This run uses the IHP SG13G2 PDK with a modified .lib file. The gates' delay, capacitance and power values were changed, so the results differ from those of the original IHP SG13G2. The other PDK files (.lef, .gds, wire RC) are unchanged.

--- config.mk ---
export PLATFORM = ihp-sg13g2
export DESIGN_NAME = exponential_param_flat
export DESIGN_NICKNAME = d
export VERILOG_FILES = /design/src/rtl/exponential_param_if.sv /design/src/rtl/exponential_param.sv /design/src/flat_wrapper.sv
export SDC_FILE = /design/constraint.sdc
export NUM_CORES = 1
export LEC_CHECK = 0
export ABC_AREA = 1
export CORE_AREA = 25 25 405 257
export CTS_BUF_LIST = sg13g2_buf_8
export DETAILED_ROUTE_END_ITERATION = 10
export DIE_AREA = 0 0 430 282
export DONT_BUFFER_PORTS = 1
export LIB_FILES = /design/modified/sg13g2_stdcell_typ_1p20V_25C.lib
export PLACE_DENSITY = 0.81
export SYNTH_ARGS = -nofsm -noshare
export SYNTH_HDL_FRONTEND = slang
export SYNTH_SLANG_ARGS = --single-unit
export TNS_END_PERCENT = 1
--- constraint.sdc ---
create_clock -name clk -period 3.29 [get_ports clk]
set_clock_uncertainty 0.1 [all_clocks]
set_input_delay 0.4935 -clock clk [delete_from_list [all_inputs] [get_ports clk]]
set_output_delay 0.4935 -clock clk [all_outputs]
set_load 0.1 [all_outputs]
--- src/rtl/exponential_param_if.sv ---
// exponential_param_if
// Handshake/result bundle for the exponential unit.
//   start/neg/x             : request from the controller (master -> slave)
//   busy/done               : run status, done is a one-cycle pulse
//   intpart/fracpart/ovf    : registered result, held until the next done
interface exponential_param_if #(
    parameter int FRAC_W = 16,
    parameter int INT_W  = 2
);
    logic              start;
    logic              neg;
    logic [FRAC_W-1:0] x;
    logic              busy;
    logic              done;
    logic [INT_W-1:0]  intpart;
    logic [FRAC_W-1:0] fracpart;
    logic              ovf;

    modport master (
        output start, neg, x,
        input  busy, done, intpart, fracpart, ovf
    );

    modport slave (
        input  start, neg, x,
        output busy, done, intpart, fracpart, ovf
    );
endinterface

--- src/rtl/exponential_param.sv ---
// exponential_param
// Computes e^x or e^-x for x in [0,1) (x = bus.x / 2^FRAC_W) with a
// Horner-form Taylor series of TERMS terms and one shared multiplier:
//   acc = 1; for k = TERMS..1: acc = 1 +/- (acc*x)/k
// Each term takes two cycles (MUL, SCALE); division by k is a multiply by
// a rounded reciprocal constant.
// Ports:
//   clk  : rising-edge clock
//   rst  : asynchronous, active-low reset (aborts a run, clears outputs)
//   bus  : slave side of exponential_param_if (start/neg/x in,
//          busy/done/intpart/fracpart/ovf out, all outputs registered)
module exponential_param #(
    parameter int FRAC_W = 16,
    parameter int INT_W  = 2,
    parameter int TERMS  = 8
) (
    input  logic                clk,
    input  logic                rst,
    exponential_param_if.slave  bus
);
    localparam int W = INT_W + FRAC_W;

    // 1.0 in the widened (W+2 bit) sum domain
    localparam logic [W+1:0] ONE = {{(W+1){1'b0}}, 1'b1} << FRAC_W;

    typedef enum logic [1:0] {S_IDLE, S_MUL, S_SCALE, S_DONE} state_t;

    // round(2^FRAC_W / k); only ever called with constant k
    function automatic logic [FRAC_W:0] recip_f(input int k);
        logic [63:0] num;
        if (k == 0) return '0;
        num = (64'd1 << FRAC_W) + 64'(k / 2);
        return (FRAC_W+1)'(num / 64'(k));
    endfunction

    logic [FRAC_W:0] recip_rom [16];
    for (genvar g = 0; g < 16; g++) begin : g_rom
        assign recip_rom[g] = recip_f(g);
    end

    state_t            state_q, state_d;
    logic [W-1:0]      acc_q, acc_d;
    logic [W-1:0]      p_q, p_d;
    logic [FRAC_W-1:0] xr_q, xr_d;
    logic              negr_q, negr_d;
    logic [3:0]        k_q, k_d;
    logic              sat_q, sat_d;
    logic              busy_q, busy_d;
    logic              done_q, done_d;
    logic [INT_W-1:0]  int_q, int_d;
    logic [FRAC_W-1:0] frac_q, frac_d;
    logic              ovf_q, ovf_d;

    // Full-width products, floored by dropping the low FRAC_W bits
    logic [W+FRAC_W-1:0] mul_full;
    logic [W+FRAC_W:0]   scale_full;
    logic [W+1:0]        t_ext;
    logic [W+1:0]        sum_pos;
    logic [W+1:0]        diff_neg;
    logic [W-1:0]        acc_next;
    logic                ovf_step;

    assign mul_full   = {{FRAC_W{1'b0}}, acc_q} * {{W{1'b0}}, xr_q};
    assign scale_full = {{(FRAC_W+1){1'b0}}, p_q} * {{W{1'b0}}, recip_rom[k_q]};
    assign t_ext      = {1'b0, scale_full[W+FRAC_W:FRAC_W]};
    assign sum_pos    = ONE + t_ext;
    // t <= 1.0 in neg mode, but clamp to zero rather than wrap
    assign diff_neg   = (t_ext > ONE) ? '0 : (ONE - t_ext);

    always_comb begin
        acc_next = '0;
        ovf_step = 1'b0;
        if (negr_q) begin
            acc_next = diff_neg[W-1:0];
        end else if (sum_pos[W+1:W] != 2'b00) begin
            // result no longer fits INT_W integer bits: saturate
            acc_next = '1;
            ovf_step = 1'b1;
        end else begin
            acc_next = sum_pos[W-1:0];
        end
    end

    always_comb begin
        state_d = state_q;
        acc_d   = acc_q;
        p_d     = p_q;
        xr_d    = xr_q;
        negr_d  = negr_q;
        k_d     = k_q;
        sat_d   = sat_q;
        busy_d  = busy_q;
        done_d  = 1'b0;
        int_d   = int_q;
        frac_d  = frac_q;
        ovf_d   = ovf_q;
        case (state_q)
            S_IDLE: begin
                if (bus.start) begin
                    xr_d    = bus.x;
                    negr_d  = bus.neg;
                    acc_d   = ONE[W-1:0];
                    k_d     = 4'(TERMS);
                    sat_d   = 1'b0;
                    busy_d  = 1'b1;
                    state_d = S_MUL;
                end
            end
            S_MUL: begin
                p_d     = mul_full[W+FRAC_W-1:FRAC_W];
                state_d = S_SCALE;
            end
            S_SCALE: begin
                acc_d = acc_next;
                sat_d = sat_q | ovf_step;
                if (k_q == 4'd1) begin
                    // outputs are loaded on entry so they are valid in DONE
                    int_d   = acc_next[W-1:FRAC_W];
                    frac_d  = acc_next[FRAC_W-1:0];
                    ovf_d   = sat_q | ovf_step;
                    done_d  = 1'b1;
                    state_d = S_DONE;
                end else begin
                    k_d     = k_q - 4'd1;
                    state_d = S_MUL;
                end
            end
            S_DONE: begin
                busy_d  = 1'b0;
                state_d = S_IDLE;
            end
            default: state_d = S_IDLE;
        endcase
    end

    always_ff @(posedge clk or negedge rst) begin
        if (!rst) begin
            state_q <= S_IDLE;
            acc_q   <= '0;
            p_q     <= '0;
            xr_q    <= '0;
            negr_q  <= 1'b0;
            k_q     <= '0;
            sat_q   <= 1'b0;
            busy_q  <= 1'b0;
            done_q  <= 1'b0;
            int_q   <= '0;
            frac_q  <= '0;
            ovf_q   <= 1'b0;
        end else begin
            state_q <= state_d;
            acc_q   <= acc_d;
            p_q     <= p_d;
            xr_q    <= xr_d;
            negr_q  <= negr_d;
            k_q     <= k_d;
            sat_q   <= sat_d;
            busy_q  <= busy_d;
            done_q  <= done_d;
            int_q   <= int_d;
            frac_q  <= frac_d;
            ovf_q   <= ovf_d;
        end
    end

    assign bus.busy     = busy_q;
    assign bus.done     = done_q;
    assign bus.intpart  = int_q;
    assign bus.fracpart = frac_q;
    assign bus.ovf      = ovf_q;

    // low halves of the products are discarded by design (floor)
    logic unused_bits;
    assign unused_bits = ^{mul_full[FRAC_W-1:0], scale_full[FRAC_W-1:0]};
endmodule

--- src/flat_wrapper.sv ---
// flat-port wrapper written by rule: the top's interface ports become plain ports
module exponential_param_flat 
#(
    parameter int FRAC_W = 16,
    parameter int INT_W  = 2,
    parameter int TERMS  = 8
)
  (clk, rst, bus_start, bus_neg, bus_x, bus_busy, bus_done, bus_intpart, bus_fracpart, bus_ovf);
  exponential_param_if #(.FRAC_W(FRAC_W), .INT_W(INT_W)) bus_i ();
  input  logic clk;
  input  logic rst;
  input wire logic [$bits(bus_i.start)-1:0] bus_start;
  input wire logic [$bits(bus_i.neg)-1:0] bus_neg;
  input wire logic [$bits(bus_i.x)-1:0] bus_x;
  output wire logic [$bits(bus_i.busy)-1:0] bus_busy;
  output wire logic [$bits(bus_i.done)-1:0] bus_done;
  output wire logic [$bits(bus_i.intpart)-1:0] bus_intpart;
  output wire logic [$bits(bus_i.fracpart)-1:0] bus_fracpart;
  output wire logic [$bits(bus_i.ovf)-1:0] bus_ovf;
  assign bus_i.start = bus_start;
  assign bus_i.neg = bus_neg;
  assign bus_i.x = bus_x;
  assign bus_busy = bus_i.busy;
  assign bus_done = bus_i.done;
  assign bus_intpart = bus_i.intpart;
  assign bus_fracpart = bus_i.fracpart;
  assign bus_ovf = bus_i.ovf;
  exponential_param #(.FRAC_W(FRAC_W), .INT_W(INT_W), .TERMS(TERMS)) u_core (.clk(clk), .rst(rst), .bus(bus_i));
endmodule
--- ihp-sg13g2_excerpts/config.mk ---
# Excerpt of ihp-sg13g2/config.mk
# The design's config.mk overrides what is set with ?=.
export DONT_USE_CELLS += \
sg13g2_lgcp_1 \
sg13g2_sighold \
sg13g2_slgcp_1 \
sg13g2_dfrbp_2
export CORE_MARGIN ?= 17.5
export PLACE_DENSITY ?= 0.65
export MIN_ROUTING_LAYER    ?= Metal2
export MAX_ROUTING_LAYER    ?= Metal5
--- ihp-sg13g2_excerpts/tech.lef ---
# Excerpt of ihp-sg13g2/lef/sg13g2_tech.lef
LAYER Metal2
  TYPE ROUTING ;
  DIRECTION VERTICAL ;
  PITCH 0.48 ;
  WIDTH 0.20 ;
END Metal2
LAYER Metal3
  TYPE ROUTING ;
  DIRECTION HORIZONTAL ;
  PITCH 0.42 ;
  WIDTH 0.20 ;
END Metal3
LAYER Metal4
  TYPE ROUTING ;
  DIRECTION VERTICAL ;
  PITCH 0.48 ;
  WIDTH 0.20 ;
END Metal4
LAYER Metal5
  TYPE ROUTING ;
  DIRECTION HORIZONTAL ;
  PITCH 0.42 ;
  WIDTH 0.20 ;
END Metal5
# Excerpt of ihp-sg13g2/lef/sg13g2_stdcell.lef
SITE CoreSite
  CLASS CORE ;
  SIZE 0.48 BY 3.78 ;
END CoreSite
--- ihp-sg13g2_excerpts/setRC.tcl ---
# Excerpt of ihp-sg13g2/setRC.tcl
# kohm/um and pF/um, for estimates until the routed wires are extracted.
set_layer_rc -layer Metal2 -resistance 2.53519E-03 -capacitance 1.69121E-04
set_layer_rc -layer Metal3 -resistance 1.54329E-03 -capacitance 1.82832E-04
set_layer_rc -layer Metal4 -resistance 6.31424E-04 -capacitance 1.66454E-04
set_layer_rc -layer Metal5 -resistance 6.84051E-04 -capacitance 8.57431E-05
set_wire_rc -signal -resistance 2.07259E-03 -capacitance 1.73072E-04
set_wire_rc -clock -resistance 2.48603E-03 -capacitance 1.44812E-04
--- ihp-sg13g2_excerpts/modified/cells.lib ---
/* Modified .lib (not the original IHP SG13G2 values) */
/* Excerpt of the modified library that the flow read. Cells: for some kinds of gate, the type with
   the most instances after synthesis of run 1. Some cells of the worst setup path after layout of
   run 1 are included. Some of that path's arcs have their delay table, with only the index points
   near the path's slews and loads. Of an arc's conditions, only those that set its delay on the
   path are kept. Further tables are examples, with their first few index points only. Everything
   else is left out. */
/* /design/modified/sg13g2_stdcell_typ_1p20V_25C.lib (modified) */
library (sg13g2_stdcell_typ_1p20V_25C) {
  delay_model : table_lookup;
  capacitive_load_unit (1,pf);
  leakage_power_unit : "1pW";
  time_unit : "1ns";
  voltage_unit : "1V";
  nom_voltage : 1.2;
  power_lut_template (POWER_7x7ds1) {
    variable_1 : input_transition_time;
    variable_2 : total_output_net_capacitance;
  }
  lu_table_template (TIMING_DELAY_7x7ds1) {
    variable_1 : input_net_transition;
    variable_2 : total_output_net_capacitance;
  }
  power_lut_template (passive_POWER_7x1ds1) {
    variable_1 : input_transition_time;
  }
  cell (sg13g2_a21oi_1) {
    area : 9.072;
    cell_leakage_power : 155.689;
    pin (Y) {
      direction : "output";
      function : "!((A1*A2)+B1)";
      timing () {
        related_pin : "A1";
        timing_sense : negative_unate;
        timing_type : combinational;
        cell_rise (TIMING_DELAY_7x7ds1) {
          index_1 ("0.0186, 0.0966");
          index_2 ("0.001, 0.0234");
          values ( \
            "0.0511321, 0.194786", \
            "0.0791861, 0.230167" \
          );
        }
      }
    }
    pin (A1) {
      direction : "input";
      capacitance : 0.00235086;
    }
    pin (A2) {
      direction : "input";
      capacitance : 0.0023786;
    }
    pin (B1) {
      direction : "input";
      capacitance : 0.00224507;
    }
  }
  cell (sg13g2_and2_1) {
    area : 9.072;
    cell_leakage_power : 129.353;
    pin (X) {
      direction : "output";
      function : "(A*B)";
      timing () {
        related_pin : "A";
        timing_sense : positive_unate;
        timing_type : combinational;
        cell_rise (TIMING_DELAY_7x7ds1) {
          index_1 ("0.0186, 0.0966, 0.174");
          index_2 ("0.001, 0.0234");
          values ( \
            "0.051712, 0.105364", \
            "0.07682, 0.131231", \
            "0.0932966, 0.148352" \
          );
        }
      }
    }
    pin (A) {
      direction : "input";
      capacitance : 0.00287309;
    }
    pin (B) {
      direction : "input";
      capacitance : 0.00286582;
    }
  }
  cell (sg13g2_buf_1) {
    area : 7.2576;
    cell_leakage_power : 146.722;
    pin (X) {
      direction : "output";
      function : "A";
    }
    pin (A) {
      direction : "input";
      capacitance : 0.00199178;
    }
  }
  cell (sg13g2_buf_8) {
    area : 23.5872;
    pin (X) {
      direction : "output";
      function : "A";
      timing () {
        related_pin : "A";
        timing_sense : positive_unate;
        timing_type : combinational;
        cell_rise (TIMING_DELAY_7x7ds1) {
          index_1 ("0.0186, 0.0966, 0.174");
          index_2 ("0.001, 0.1872");
          values ( \
            "0.049166, 0.113266", \
            "0.0824371, 0.147572", \
            "0.104083, 0.170945" \
          );
        }
      }
    }
    pin (A) {
      direction : "input";
      capacitance : 0.00753789;
    }
  }
  cell (sg13g2_dfrbpq_1) {
    area : 48.9888;
    cell_leakage_power : 684.091;
    pin (Q) {
      direction : "output";
      function : "IQ";
      timing () {
        related_pin : "CLK";
        timing_sense : non_unate;
        timing_type : rising_edge;
        cell_rise (TIMING_DELAY_7x7ds1) {
          index_1 ("0.0186, 0.0966, 0.174");
          index_2 ("0.001, 0.0234");
          values ( \
            "0.190701, 0.270298", \
            "0.236537, 0.316836", \
            "0.267853, 0.348005" \
          );
        }
      }
    }
    pin (CLK) {
      direction : "input";
      capacitance : 0.0025758;
      internal_power () {
        rise_power (passive_POWER_7x1ds1) {
          index_1 ("0.0186, 0.0966");
          values ( \
            "0.0110468, 0.0106605" \
          );
        }
      }
    }
    pin (D) {
      direction : "input";
      capacitance : 0.00132025;
    }
    pin (RESET_B) {
      direction : "input";
      capacitance : 0.00473059;
    }
    ff (IQ,IQN) {
      clear : "RESET_B'";
      clocked_on : "CLK";
      next_state : "D";
    }
  }
  cell (sg13g2_inv_1) {
    area : 5.4432;
    cell_leakage_power : 59.223;
    pin (Y) {
      direction : "output";
      function : "!(A)";
    }
    pin (A) {
      direction : "input";
      capacitance : 0.00329757;
    }
  }
  cell (sg13g2_inv_4) {
    area : 10.8864;
    pin (Y) {
      direction : "output";
      function : "!(A)";
      timing () {
        related_pin : "A";
        timing_sense : negative_unate;
        timing_type : combinational;
        cell_rise (TIMING_DELAY_7x7ds1) {
          index_1 ("0.0186, 0.0966");
          index_2 ("0.001, 0.0936");
          values ( \
            "0.0160416, 0.0810332", \
            "0.0298234, 0.121751" \
          );
        }
      }
    }
    pin (A) {
      direction : "input";
      capacitance : 0.0129043;
    }
  }
  cell (sg13g2_mux2_1) {
    area : 18.144;
    cell_leakage_power : 359.655;
    pin (X) {
      direction : "output";
      function : "(!S*A0)+(S*A1)";
      timing () {
        related_pin : "A0";
        timing_sense : positive_unate;
        timing_type : combinational;
        cell_rise (TIMING_DELAY_7x7ds1) {
          index_1 ("0.0186, 0.0966, 0.174");
          index_2 ("0.001, 0.0234, 0.039");
          values ( \
            "0.0575442, 0.108982, 0.141314", \
            "0.0834113, 0.135091, 0.167494", \
            "0.101014, 0.153344, 0.185851" \
          );
        }
      }
    }
    pin (A0) {
      direction : "input";
      capacitance : 0.00283616;
    }
    pin (A1) {
      direction : "input";
      capacitance : 0.0029423;
    }
    pin (S) {
      direction : "input";
      capacitance : 0.00515132;
    }
  }
  cell (sg13g2_nand2_1) {
    area : 7.2576;
    cell_leakage_power : 132.43;
    pin (Y) {
      direction : "output";
      function : "!(A*B)";
      internal_power () {
        related_pin : "B";
        rise_power (POWER_7x7ds1) {
          index_1 ("0.0186, 0.0966");
          index_2 ("0.001, 0.0234, 0.039");
          values ( \
            "0.00220587, 0.00237271, 0.0023448", \
            "0.00203336, 0.00221878, 0.00222465" \
          );
        }
      }
    }
    pin (A) {
      direction : "input";
      capacitance : 0.00320338;
    }
    pin (B) {
      direction : "input";
      capacitance : 0.00330571;
    }
  }
  cell (sg13g2_nand2_2) {
    area : 10.8864;
    pin (Y) {
      direction : "output";
      function : "!(A*B)";
      timing () {
        related_pin : "A";
        timing_sense : negative_unate;
        timing_type : combinational;
        cell_fall (TIMING_DELAY_7x7ds1) {
          index_1 ("0.0186, 0.0966");
          index_2 ("0.001, 0.0468");
          values ( \
            "0.0188761, 0.0873712", \
            "0.0330917, 0.115522" \
          );
        }
      }
    }
    pin (A) {
      direction : "input";
      capacitance : 0.0062067;
    }
    pin (B) {
      direction : "input";
      capacitance : 0.00634157;
    }
  }
  cell (sg13g2_nor2_1) {
    area : 7.2576;
    cell_leakage_power : 144.287;
    pin (Y) {
      direction : "output";
      function : "!(A+B)";
      internal_power () {
        related_pin : "B";
        rise_power (POWER_7x7ds1) {
          index_1 ("0.0186, 0.0966");
          index_2 ("0.001, 0.0234");
          values ( \
            "0.00218997, 0.00259958", \
            "0.00210819, 0.00235125" \
          );
        }
      }
    }
    pin (A) {
      direction : "input";
      capacitance : 0.00297987;
    }
    pin (B) {
      direction : "input";
      capacitance : 0.00286068;
    }
  }
  cell (sg13g2_nor2_2) {
    area : 10.8864;
    pin (Y) {
      direction : "output";
      function : "!(A+B)";
      timing () {
        related_pin : "A";
        timing_sense : negative_unate;
        timing_type : combinational;
        cell_rise (TIMING_DELAY_7x7ds1) {
          index_1 ("0.0186, 0.0966, 0.174");
          index_2 ("0.0234, 0.039, 0.0648");
          values ( \
            "0.069032, 0.098514, 0.147057", \
            "0.0889837, 0.118983, 0.167801", \
            "0.104475, 0.136224, 0.186013" \
          );
        }
      }
    }
    pin (A) {
      direction : "input";
      capacitance : 0.00568725;
    }
    pin (B) {
      direction : "input";
      capacitance : 0.00549223;
    }
  }
  cell (sg13g2_o21ai_1) {
    area : 9.072;
    cell_leakage_power : 165.898;
    pin (Y) {
      direction : "output";
      function : "!((A1+A2)*B1)";
      timing () {
        related_pin : "B1";
        timing_sense : negative_unate;
        timing_type : combinational;
        when : "(!A1 * A2)";
        cell_rise (TIMING_DELAY_7x7ds1) {
          index_1 ("0.0186, 0.0966");
          index_2 ("0.001, 0.0234");
          values ( \
            "0.0259492, 0.102824", \
            "0.0494921, 0.145783" \
          );
        }
      }
    }
    pin (A1) {
      direction : "input";
      capacitance : 0.00337155;
    }
    pin (A2) {
      direction : "input";
      capacitance : 0.0033406;
    }
    pin (B1) {
      direction : "input";
      capacitance : 0.00320963;
    }
  }
  cell (sg13g2_or2_1) {
    area : 9.072;
    cell_leakage_power : 124.087;
    pin (X) {
      direction : "output";
      function : "(A+B)";
      timing () {
        related_pin : "A";
        timing_sense : positive_unate;
        timing_type : combinational;
        cell_rise (TIMING_DELAY_7x7ds1) {
          index_1 ("0.0186, 0.0966");
          index_2 ("0.001, 0.0234");
          values ( \
            "0.0682037, 0.148033", \
            "0.113172, 0.193634" \
          );
        }
      }
    }
    pin (A) {
      direction : "input";
      capacitance : 0.00298719;
    }
    pin (B) {
      direction : "input";
      capacitance : 0.00277952;
    }
  }
  cell (sg13g2_xnor2_1) {
    area : 14.5152;
    cell_leakage_power : 196.715;
    pin (Y) {
      direction : "output";
      function : "!(A^B)";
    }
    pin (A) {
      direction : "input";
      capacitance : 0.00483474;
    }
    pin (B) {
      direction : "input";
      capacitance : 0.00437595;
    }
  }
  cell (sg13g2_xor2_1) {
    area : 14.5152;
    pin (X) {
      direction : "output";
      function : "(A^B)";
      timing () {
        related_pin : "B";
        timing_sense : positive_unate;
        timing_type : combinational;
        when : "!A";
        cell_rise (TIMING_DELAY_7x7ds1) {
          index_1 ("0.0186, 0.0966, 0.174");
          index_2 ("0.001, 0.0234");
          values ( \
            "0.0845904, 0.229782", \
            "0.119979, 0.267625", \
            "0.144039, 0.291771" \
          );
        }
      }
    }
    pin (A) {
      direction : "input";
      capacitance : 0.00494093;
    }
    pin (B) {
      direction : "input";
      capacitance : 0.00441662;
    }
  }
}
# results with the modified .lib
* After elaboration in Yosys (flattened, before gate mapping) *
Memories as Yosys holds them, arrays and structs flattened.
Index checks and enable logic that the tools add are counted.

word-level totals
  memories kept = 1
  flip-flop bits (word level) = 81
  bits in read-only memories = 272
  bits of input ports = 20

memory list
  name             depth  bits a word  rd ports  clocked after memory_dff  wr ports  line                     source
  (no name shown)  16     17           1         0                         0         exponential_param.sv:64  assign scale_full = {{(FRAC_W+1){1'b0}}, p_q} * {{W{1'b0}}, recip_rom[k_q]};

cells by class
  order comparisons = 2
  muxes and demuxes = 21
  multipliers = 2
  $add $sub $neg = 3
  reduce and logical (&&, ||, !) cells = 9
  equality and inequality tests = 6
  bitwise logic cells = 2

operators with widths
  operator                                                         count
  two-way mux 18 bit                                               4
  one-hot mux 18 bit (2 select lines)                              1
  multiplier 18 x 17 -> 35 bit                                     1
  multiplier 18 x 16 -> 34 bit                                     1
  two-way mux 17 bit                                               2
  adder 17 x 19 -> 20 bit, first input constant                    1
  greater-than comparator 19 x 17 -> 1 bit, second input constant  1
  subtractor 17 x 18 -> 18 bit, first input constant               1
  two-way mux 4 bit                                                2
  one-hot mux 2 bit (4 select lines)                               1
  one-hot mux 4 bit (2 select lines)                               1
  AND reduction 2 bit                                              4
  two-way mux 1 bit                                                6
  nonzero test 2 bit                                               3
  >= comparator 5 bit, second input constant                       1
  inverter 4 -> 5 bit                                              1
  equality test 2 bit, second input constant                       2
  equality test 4 x 1 -> 1 bit, second input constant              1
  two-way mux 2 bit                                                2
  inequality test 2 bit, second input constant                     2
  one-hot mux 1 bit (2 select lines)                               2
  subtractor 4 x 1 -> 4 bit, second input constant                 1
  AND reduction 3 bit                                              1
  equality test 2 x 1 -> 1 bit, second input constant              1
  other kinds (2)                                                  2

* Depth between registers and ports, before layout *
Gate-level depths: netlist of run 1.

  depth after elaboration = 11
  depth in mapped cells = 60

* Worst setup path before layout of run 1 *
OpenSTA, ideal clock, no wires.

  path kind = register to register
  from = register u_core.k_q[0]
  to = register u_core.frac_q[3], in the netlist u_core.bus.fracpart[3]
  library setup time = 0.141 ns
  data required time = 3.049 ns
  data arrival time = 2.852 ns
  cell stages (with the launch flop) = 47
  path slack = 0.197 ns
  buffers on the path = 9
  cells stage by stage = dfrbpq_1 buf_16 inv_8 nor2_2 nor2_2 nand2_2 buf_8 nand3_1 buf_8 buf_16 nor2_2 nand2_2 nand3_1 nand2_2 inv_1 nand3_1 nand3_1 buf_2 [11 not listed] nor2_2 nand3_1 nand2_2 nand2_2 nand2_2 xnor2_1 nand4_1 nor3_2 nand4_1 nor3_2 nand4_1 nand2_2 buf_8 buf_16 nand3_1 nand2_2 nor2_1 nor2_2

between the ends
  longest elaborated chain between the ends = 9
  elaborated cells on any way between the ends = 14
  those cells by class = add/sub: 2; mul: 1; order compare: 1; eq/ne: 1; mux: 5; bitwise: 1; reduce/logical: 2; memory: 1

RTL lines
  item                                                    line                      source
  start, declared                                         exponential_param.sv:46   logic [3:0] k_q, k_d;
  start signal, assigned                                  exponential_param.sv:156  k_q <= k_d;
  inverter 4 -> 5 bit (not written as such)               exponential_param.sv:64
  memory read (16 x 17 bit)                               -
  two-way mux 17 bit (not written as such) (2 in series)  exponential_param.sv:64
  multiplier 18 x 17 -> 35 bit                            exponential_param.sv:64
  adder 17 x 19 -> 20 bit                                 exponential_param.sv:66   assign sum_pos = ONE + t_ext;
  nonzero test 2 bit                                      exponential_param.sv:75   end else if (sum_pos[W+1:W] != 2'b00) begin
  two-way mux 18 bit                                      exponential_param.sv:75
  two-way mux 18 bit                                      exponential_param.sv:73   if (negr_q) begin
  end signal, assigned                                    exponential_param.sv:161  frac_q <= frac_d;
  end, declared                                           exponential_param.sv:51   logic [FRAC_W-1:0] frac_q, frac_d;

Several ways; a longest one is shown, not always the timed one. The select of a mux whose other input is x is not followed.
A chain may end at the register's enable or synchronous reset.

* Final worst setup path of run 1 *
  from = register u_core.k_q[2]
  to = register u_core.acc_q[16]

between the ends
  longest elaborated chain between the ends = 10
  elaborated cells on any way between the ends = 13
  those cells by class = add/sub: 2; mul: 1; order compare: 1; mux: 6; bitwise: 1; reduce/logical: 1; memory: 1

RTL lines
  item                                                      line                      source
  inverter 4 -> 5 bit (not written as such) *               exponential_param.sv:64
  memory read (16 x 17 bit) *                               -
  two-way mux 17 bit (not written as such) * (2 in series)  exponential_param.sv:64
  multiplier 18 x 17 -> 35 bit *                            exponential_param.sv:64
  adder 17 x 19 -> 20 bit                                   exponential_param.sv:66
  nonzero test 2 bit                                        exponential_param.sv:75
  two-way mux 18 bit                                        exponential_param.sv:75
  two-way mux 18 bit *                                      exponential_param.sv:73
  one-hot mux 18 bit (2 select lines) *                     exponential_param.sv:97   case (state_q)
  end signal, assigned                                      exponential_param.sv:139  acc_q <= '0;
  end signal, assigned                                      exponential_param.sv:152  acc_q <= acc_d;
  end, declared                                             exponential_param.sv:42   logic [W-1:0] acc_q, acc_d;

Mark *: on every way between the ends. The rest lies on a longest branch, timed or not. The select of a mux whose other input is x is not followed.

* The excerpt's cells in the synthesized netlist of run 1 *
cells by type
  library cell                   count  area of all instances (um2)
  nand2_1                        1,635  11,866.2
  nor2_1                         1,194  8,665.6
  inv_1                          511    2,781.5
  xnor2_1                        243    3,527.2
  nand2_2                        154    1,676.5
  nor2_2                         153    1,665.6
  xor2_1                         138    2,003.1
  o21ai_1                        101    916.3
  dfrbpq_1                       81     3,968.1
  a21oi_1                        81     734.8
  buf_1                          54     391.9
  buf_8                          36     849.1
  and2_1                         28     254.0
  inv_4                          8      87.1
  or2_1                          5      45.4
  mux2_1                         2      36.3
  types not in the excerpt (19)  1,413  14,768.9
  total                          5,837  54,237.5

* Cell delays on the worst setup path of the routed design of run 1 *
Loads are pin plus wire capacitance. Wire resistance can move a delay away from a plain table lookup.

start of the path
  path kind = register to register
  launch clock arrival = 0.2024 ns

arc by arc
  library cell     arc     transitions  wire delay to the input (ns)  slew at the input (ns)  load (pF)  cell delay (ns)
  dfrbpq_1         CLK->Q  rise->rise   0.0000                        0.0308                  0.0087     0.2251
  buf_8            A->X    rise->rise   0.0000                        0.0549                  0.0693     0.0879
  nor2_2           A->Y    rise->fall   0.0012                        0.0415                  0.0188     0.0365
  inv_4            A->Y    fall->rise   0.0002                        0.0344                  0.0307     0.0412
  nor2_2           B->Y    rise->fall   0.0003                        0.0384                  0.0167     0.0309
  nor2_2           A->Y    fall->rise   0.0001                        0.0254                  0.0291     0.0814
  nand2_2          A->Y    rise->fall   0.0003                        0.0869                  0.0423     0.1030
  buf_1            A->X    fall->fall   0.0013                        0.0979                  0.0069     0.0887
  buf_1            A->X    fall->fall   0.0001                        0.0288                  0.0048     0.0584
  nand2_1          A->Y    fall->rise   0.0000                        0.0219                  0.0144     0.0424
  xor2_1           B->X    rise->rise   0.0002                        0.0602                  0.0087     0.1536
  nand2_1          A->Y    rise->fall   0.0001                        0.1110                  0.0130     0.0799
  [27 not listed]  -       -            -                             -                       -          -
  nand4_1          B->Y    rise->fall   0.0006                        0.0958                  0.0063     0.0956
  buf_4            A->X    fall->fall   0.0001                        0.0815                  0.0134     0.0890
  nor3_2           C->Y    fall->rise   0.0003                        0.0237                  0.0086     0.0536
  nand4_1          A->Y    rise->fall   0.0001                        0.0591                  0.0127     0.1129
  buf_2            A->X    fall->fall   0.0002                        0.1183                  0.0120     0.1048
  nor2_2           B->Y    fall->rise   0.0002                        0.0296                  0.0122     0.0448
  nand2b_1         B->Y    rise->fall   0.0001                        0.0435                  0.0110     0.0605
  nor3_2           C->Y    fall->rise   0.0001                        0.0518                  0.0114     0.0673
  nand3b_1         B->Y    rise->fall   0.0002                        0.0694                  0.0080     0.0793
  o21ai_1          B1->Y   fall->rise   0.0001                        0.0664                  0.0107     0.0786
  nand2_1          A->Y    rise->fall   0.0001                        0.1392                  0.0039     0.0520
  nand2_1          A->Y    fall->rise   0.0000                        0.0372                  0.0017     0.0204

at the end point
  data arrival time = 3.5115 ns
  data required time = 3.2492 ns
  path slack = -0.2622 ns

# results with the modified .lib
==> metrics.yaml, run 1 <==
clock_network:
  clkTransAtPathRegs_ps: 30
  clock_path_buffers: 2
  clkSinkCount: 81
  cts_buffers: 17
  cts_tree: "built"
  clockRootBuffer: "buf_8"
  clock_latency_ps: 210
  htreeDepth: 4
  ctsHoldBuffers: 0
cells_and_area:
  diodes: 0
  area_delta_synth_final_pct: 4.11
  multi_input_area_mm2: 0.0435
  ff_latch_area_mm2: 0.00398
  stdcell_count: 6261
  fin_util_pct: 65.7
  nFillCells: 4907
  final_common_cell: "nand2_1"
  drive_gt1_share_pct: 10.0
  mostFrequentLayoutCells: "nand2_1, nor2_1, inv_1"
  nNetsFinal: 6268
global_routing:
  grt_pass1_wl_mm: 208
  grt-ovfl-total: 0
  antenna_found_initial: 0
  grtUsageTotal_pct: 13.9
  grt_pass1_vias: 34600
  grt_max_degree: 82
run:
  cap_violations: 0
yosys:
  ys_seq_area_share_pct: 7.32
  syn_area_mm2: 0.0542
  synthDistinctLibCells: 35
  ys_seq_elements: 81
  synth.area.top_cells: "nand2_1, nor2_1, nand3_1"
  syn_inst: 5837
  yosysTopAreaCell: "nand2_1"
  avgSynthCellArea_um2: 9.29
  synth_warnings: 1
  yosysTopAreaCellShare_pct: 21.9
  synth.net_count: 5857
die:
  die_area_mm2: 0.121
  die_h_um: 282
  core.rowCount: 60
  die_x_um: 430
  initial_core_util_pct: 63.1
  nWellTaps: 0
  pin_count: 41
  coreArea_mm2: 0.0860
sta:
  drv_fanout: 1
  tightest_slew_ps: 650
  grt_setup_unrepaired: "true"
  setup_violations: 43
  period_minus_slack_ps: 3550
  fin_crit_sh_pct: 108
  slew_viol_final: 0
  slew_headroom_pct: 74.1
  hold_viol_final: 0
  max_freq_mhz: 282
  setup_ws_ps: -262
detailed_routing:
  drcViolationCount: 0
  vias: 36300
  drt-total-wl_mm: 133
  drt_pre_antenna_iters: 5
  drtIter0Drc: 2697
  detail-route-antenna-nets: 0
  post_drt_wl_per_cell_um: 21.3
  viasPerCell: 5.80
critical_path:
  critPathMostFrequentCell: "nand2_1"
  cp_max_fo: 7
  critPathLaunchType: "flip-flop"
  crit_path_end_kind: "flip-flop"
  critPathSlowestCell: "dfrbpq_1"
  arrival_ps: 3510
  crit_type: "reg -> reg"
  crit_required_ps: 3250
  max_stage_delay_ps: 230
placement:
  dp.cells: 6197
  place_congestion: 0.613
  place_hpwl_mm: 115
  portBuffers: 0
status:
  status: "finished with violations"
  violations: "max-fanout violations, negative setup slack"
worst_hold_path:
  hp-class: "reg -> reg"
-- registers in the layout (all words and copies together), names as in the netlist, 2 cells and up --
register,cells
u_core.acc_q,18
u_core.bus.fracpart,16
u_core.bus.intpart,2
u_core.k_q,4
u_core.p_q,18
u_core.state_q,2
u_core.xr_q,16
-- repair_timing --
| action | in CTS | in global routing |
|---|---|---|
| gates resized for setup | 46 | 39 |
| endpoints found under the hold margin | 0 | 0 |
| pin swaps | 18 | 29 |
| endpoints found under the setup margin | 42 | 49 |
| setup buffers | 21 | 11 |
-- layout make-up --
cell class                      count  share of cell area [%]
Timing Repair Buffer              601                    9.20
Inverter                          566                    5.78
Multi-Input combinational cell   4981                    77.1
Clock inverter                     15                   0.145
Clock buffer                       17                   0.710
Sequential cell                    81                    7.05
-- critical path: cells and delay by family (launching register included) --
family          cells  cell delay, ps
compound gates      2             180
flops               1             230
buf+inv             8             610
xor+xnor            1             150
simple gates       39            2120
-- through the flow --
stage | setup WS, ps | TNS [ps] | hold slack (ps) | instance area [um^2]
2_1_floorplan | 197 | 0 | 211 | 54200
3_3_place_gp | -198 | -5780 | 226 | 55400
3_5_place_dp | -295 | -9160 | 232 | 55400
4_1_cts | -118 | -2680 | 241 | 56200
5_1_grt | -485 | -18540 | 230 | 56500
6_report | -262 | -8120 | 247 | 56500
-- synthesized netlist by cell type, drive strengths merged --
| master | number |
|---|---|
| nand2 | 1789 |
| nor2 | 1347 |
| inv | 566 |
| nand3 | 512 |
| nor2b | 248 |
| xnor2 | 243 |
| nand2b | 223 |
| buf | 209 |
| xor2 | 138 |
| nor3 | 135 |
| o21ai | 101 |
| a21oi | 88 |
| dfrbpq | 81 |
| nand3b | 56 |
| and2 | 28 |
| a21o | 22 |
| nand4 | 21 |
| a221oi | 12 |
| a22oi | 9 |
| or2 | 5 |
| mux2 | 2 |
| nor4 | 2 |
-- worst paths after layout --
path / cells after the start / endpoint / slack, ps / startpoint
setup / recovery: 50 / u_core.acc_q[16] / -260 / u_core.k_q[2]
hold / removal: 2 / u_core.sat_q / 250 / u_core.sat_q
setup reg to reg: 50 / u_core.acc_q[16] / -260 / u_core.k_q[2]
hold reg to reg: 2 / u_core.sat_q / 250 / u_core.sat_q
max in group asynchronous: 0 / u_core.p_q[5] / 2630 / rst
min in group asynchronous: 0 / u_core.bus.done / 350 / rst
-- metal layers --
metal	up-vias	wire length, um	GRT usage, %
Metal1	18800	-	-
Metal2	15700	53800	27.3
Metal3	1705	67200	26.5
Metal4	195	8720	0.497
Metal5	-	3630	0.967
-- kinds of logic after synthesis --
| family | Yosys count | share of synthesized area [%] |
|---|---|---|
| and+or+nand+nor | 4366 | 65.4 |
| buffers and inverters | 775 | 12.7 |
| xor gates and xnor gates | 381 | 10.2 |
| AOI/OAI and AO/OA | 232 | 4.25 |
| DFF | 81 | 7.32 |
| muxes | 2 | 0.0669 |
Power of run 1 is left out: the tool's default activity adds up to more than one toggle a clock period on the data nets, which glitch-free logic cannot reach.
==> run 2: changes to the inputs <==
--- a/config.mk
+++ b/config.mk
@@ -6,10 +6,10 @@
 export NUM_CORES = 1
 export LEC_CHECK = 0
 export ABC_AREA = 1
-export CORE_AREA = 25 25 405 257
+export CORE_AREA = 25 25 306 337
 export CTS_BUF_LIST = sg13g2_buf_8
 export DETAILED_ROUTE_END_ITERATION = 10
-export DIE_AREA = 0 0 430 282
+export DIE_AREA = 0 0 331 362
 export DONT_BUFFER_PORTS = 1
 export LIB_FILES = /design/modified/sg13g2_stdcell_typ_1p20V_25C.lib
 export PLACE_DENSITY = 0.81
# results with the modified .lib
==> metrics.yaml, run 2 (synthesis results as in run 1) <==
clock_network:
  clock_latency_ps: 200  # about the same
  cts_tree: "built"
  htreeDepth: 4  # unchanged
  clock_path_buffers: 2  # unchanged
  cts_buffers: 17  # unchanged
  clockRootBuffer: "buf_8"
  clkTransAtPathRegs_ps: 30  # about the same
  clkSinkCount: 81  # unchanged
sta:
  grt_setup_unrepaired: "true"
  final.setup.tns_ps: -9100  # -983 ps
  slew_headroom_pct: 75.8  # +1.7 points
  tightest_slew_ps: 607  # -42.7 ps
  fin_crit_sh_pct: 109  # +0.73 points
  drv_fanout: 1  # unchanged
  setup_ws_ps: -286  # -24.0 ps
  setup_violations: 36  # -16%
  max_freq_mhz: 280  # -0.67%
  period_minus_slack_ps: 3580  # +24.0 ps
  slew_viol_final: 0  # unchanged
  hold_viol_final: 0  # unchanged
cells_and_area:
  multi_input_area_mm2: 0.0436  # about the same
  area_delta_synth_final_pct: 5.35
  nFillCells: 4950  # +0.88%
  diodes: 0  # unchanged
  drive_gt1_share_pct: 9.79  # -0.20 points
  reg.largest.list: "u_core.acc_q: 18 flops, u_core.p_q: 18 flops"
  final_common_cell: "nand2_1"
  nNetsFinal: 6347  # +1.3%
  mostFrequentLayoutCells: "nand2_1, nor2_1, buf_1"
  ff_latch_area_mm2: 0.00398  # about the same
global_routing:
  grt_pass1_vias: 32800  # -5.2%
  antenna_found_initial: 0  # unchanged
  grt-ovfl-total: 0  # unchanged
  grt_pass1_wl_mm: 194  # -6.5%
  grtUsageTotal_pct: 13.0  # -0.88 points
  grt_max_degree: 82  # unchanged
critical_path:
  critPathLaunchType: "flip-flop"
  critPathSlowestCell: "dfrbpq_2"
  crit_type: "reg -> reg"
  arrival_ps: 3530  # +20 ps
  crit_path_end_kind: "flip-flop"
  max_stage_delay_ps: 230  # about the same
  critPathMostFrequentCell: "nand2_1"
  crit_required_ps: 3240  # about the same
  cp_max_fo: 8  # +1
detailed_routing:
  post_drt_wl_per_cell_um: 19.4  # -9.0%
  vias: 36500  # +0.47%
  drt-total-wl_mm: 123  # -7.9%
  viasPerCell: 5.76  # -0.79%
  drcViolationCount: 0  # unchanged
  drt_pre_antenna_iters: 5  # unchanged
  drtIter0Drc: 2585  # -4.2%
  detail-route-antenna-nets: 0  # unchanged
placement:
  place_congestion: 0.540  # -12%
  place_hpwl_mm: 105  # -9.4%
  portBuffers: 0  # unchanged
die:
  pin_count: 41  # unchanged
  initial_core_util_pct: 62.4  # -0.64 points
  die_h_um: 362  # +28%
  nWellTaps: 0  # unchanged
  coreArea_mm2: 0.0869  # +1.0%
  core.rowCount: 82  # +37%
  die_area_mm2: 0.120  # -1.2%
  die_x_um: 331  # -23%
status:
  violations: "max-fanout violations, negative setup slack"
  status: "finished with violations"
worst_hold_path:
  hp-class: "reg -> reg"
run:
  cap_violations: 0  # unchanged
[run 2: changes by cell type in the layout (fill, tap and decap cells not counted), sizes merged]
cell,before,now
buf,618,697
[run 2: routing by layer]
layer | share of wire [%] | GRT usage (%) | wire length (um) | up-vias
Metal1 | - | - | - | 18900
Metal2 | 49 | 32.5 | 60000 | 15600
Metal3 | 39 | 19.1 | 47600 | 1885
Metal4 | 12 | 1.78 | 14800 | 53
Metal5 | 0.38 | 0 | 463 | -
[run 2: final cells by class]
class                   count  area share [%]
clock inverters            15           0.143
inverters                 566            5.73
clock buffers              17           0.702
flip-flops and latches     81            6.96
repair buffers            680            10.2
multi-input cells        4981            76.3
[run 2: path summary, 6_finish.rpt]
path | startpoint | to | slack [ps] | cells past startpoint
min in group asynchronous | rst | u_core.bus.fracpart[1] | 320 | 0
worst max-delay path | u_core.k_q[0] | u_core.acc_q[1] | -290 | 41
worst min register to register | u_core.acc_q[4] | u_core.acc_q[4] | 250 | 2
max in group asynchronous | rst | u_core.p_q[7] | 2700 | 0
worst max register to register | u_core.k_q[0] | u_core.acc_q[1] | -290 | 41
worst min-delay path | u_core.acc_q[4] | u_core.acc_q[4] | 250 | 2
[run 2: timing repair]
item | in CTS | in global routing
setup buffers | 39 | 35
setup endpoints to repair | 36 | 46
pin swaps | 27 | 45
hold buffers | 0 | 0
gates resized for setup | 38 | 46
[run 2: worst max-delay path, delay by kind of cell, from the launching register on]
kind	cells	cell delay (ps)
XOR/XNOR	7	1180
flip-flops	1	230
AND/OR/NAND/NOR	26	1370
buffers and inverters	8	530
[run 2: through the flow]
| step | hold slack [ps] | cell area (um^2) | setup slack (ps) | std cells | utilization, % |
|---|---|---|---|---|---|
| after floorplan | 211 | 54200 | 197 | 5837 | - |
| after global placement | 224 | 55800 | 12.0 | 6235 | 64.2 |
| after detailed placement | 232 | 55800 | -150 | 6235 | 64.2 |
| after CTS | 244 | 56700 | -10.9 | 6306 | 65.3 |
| after global routing | 260 | 57100 | -481 | 6340 | 65.8 |
| final | 245 | 57100 | -286 | 6340 | 65.8 |
Power of run 2 is left out for the same reason.
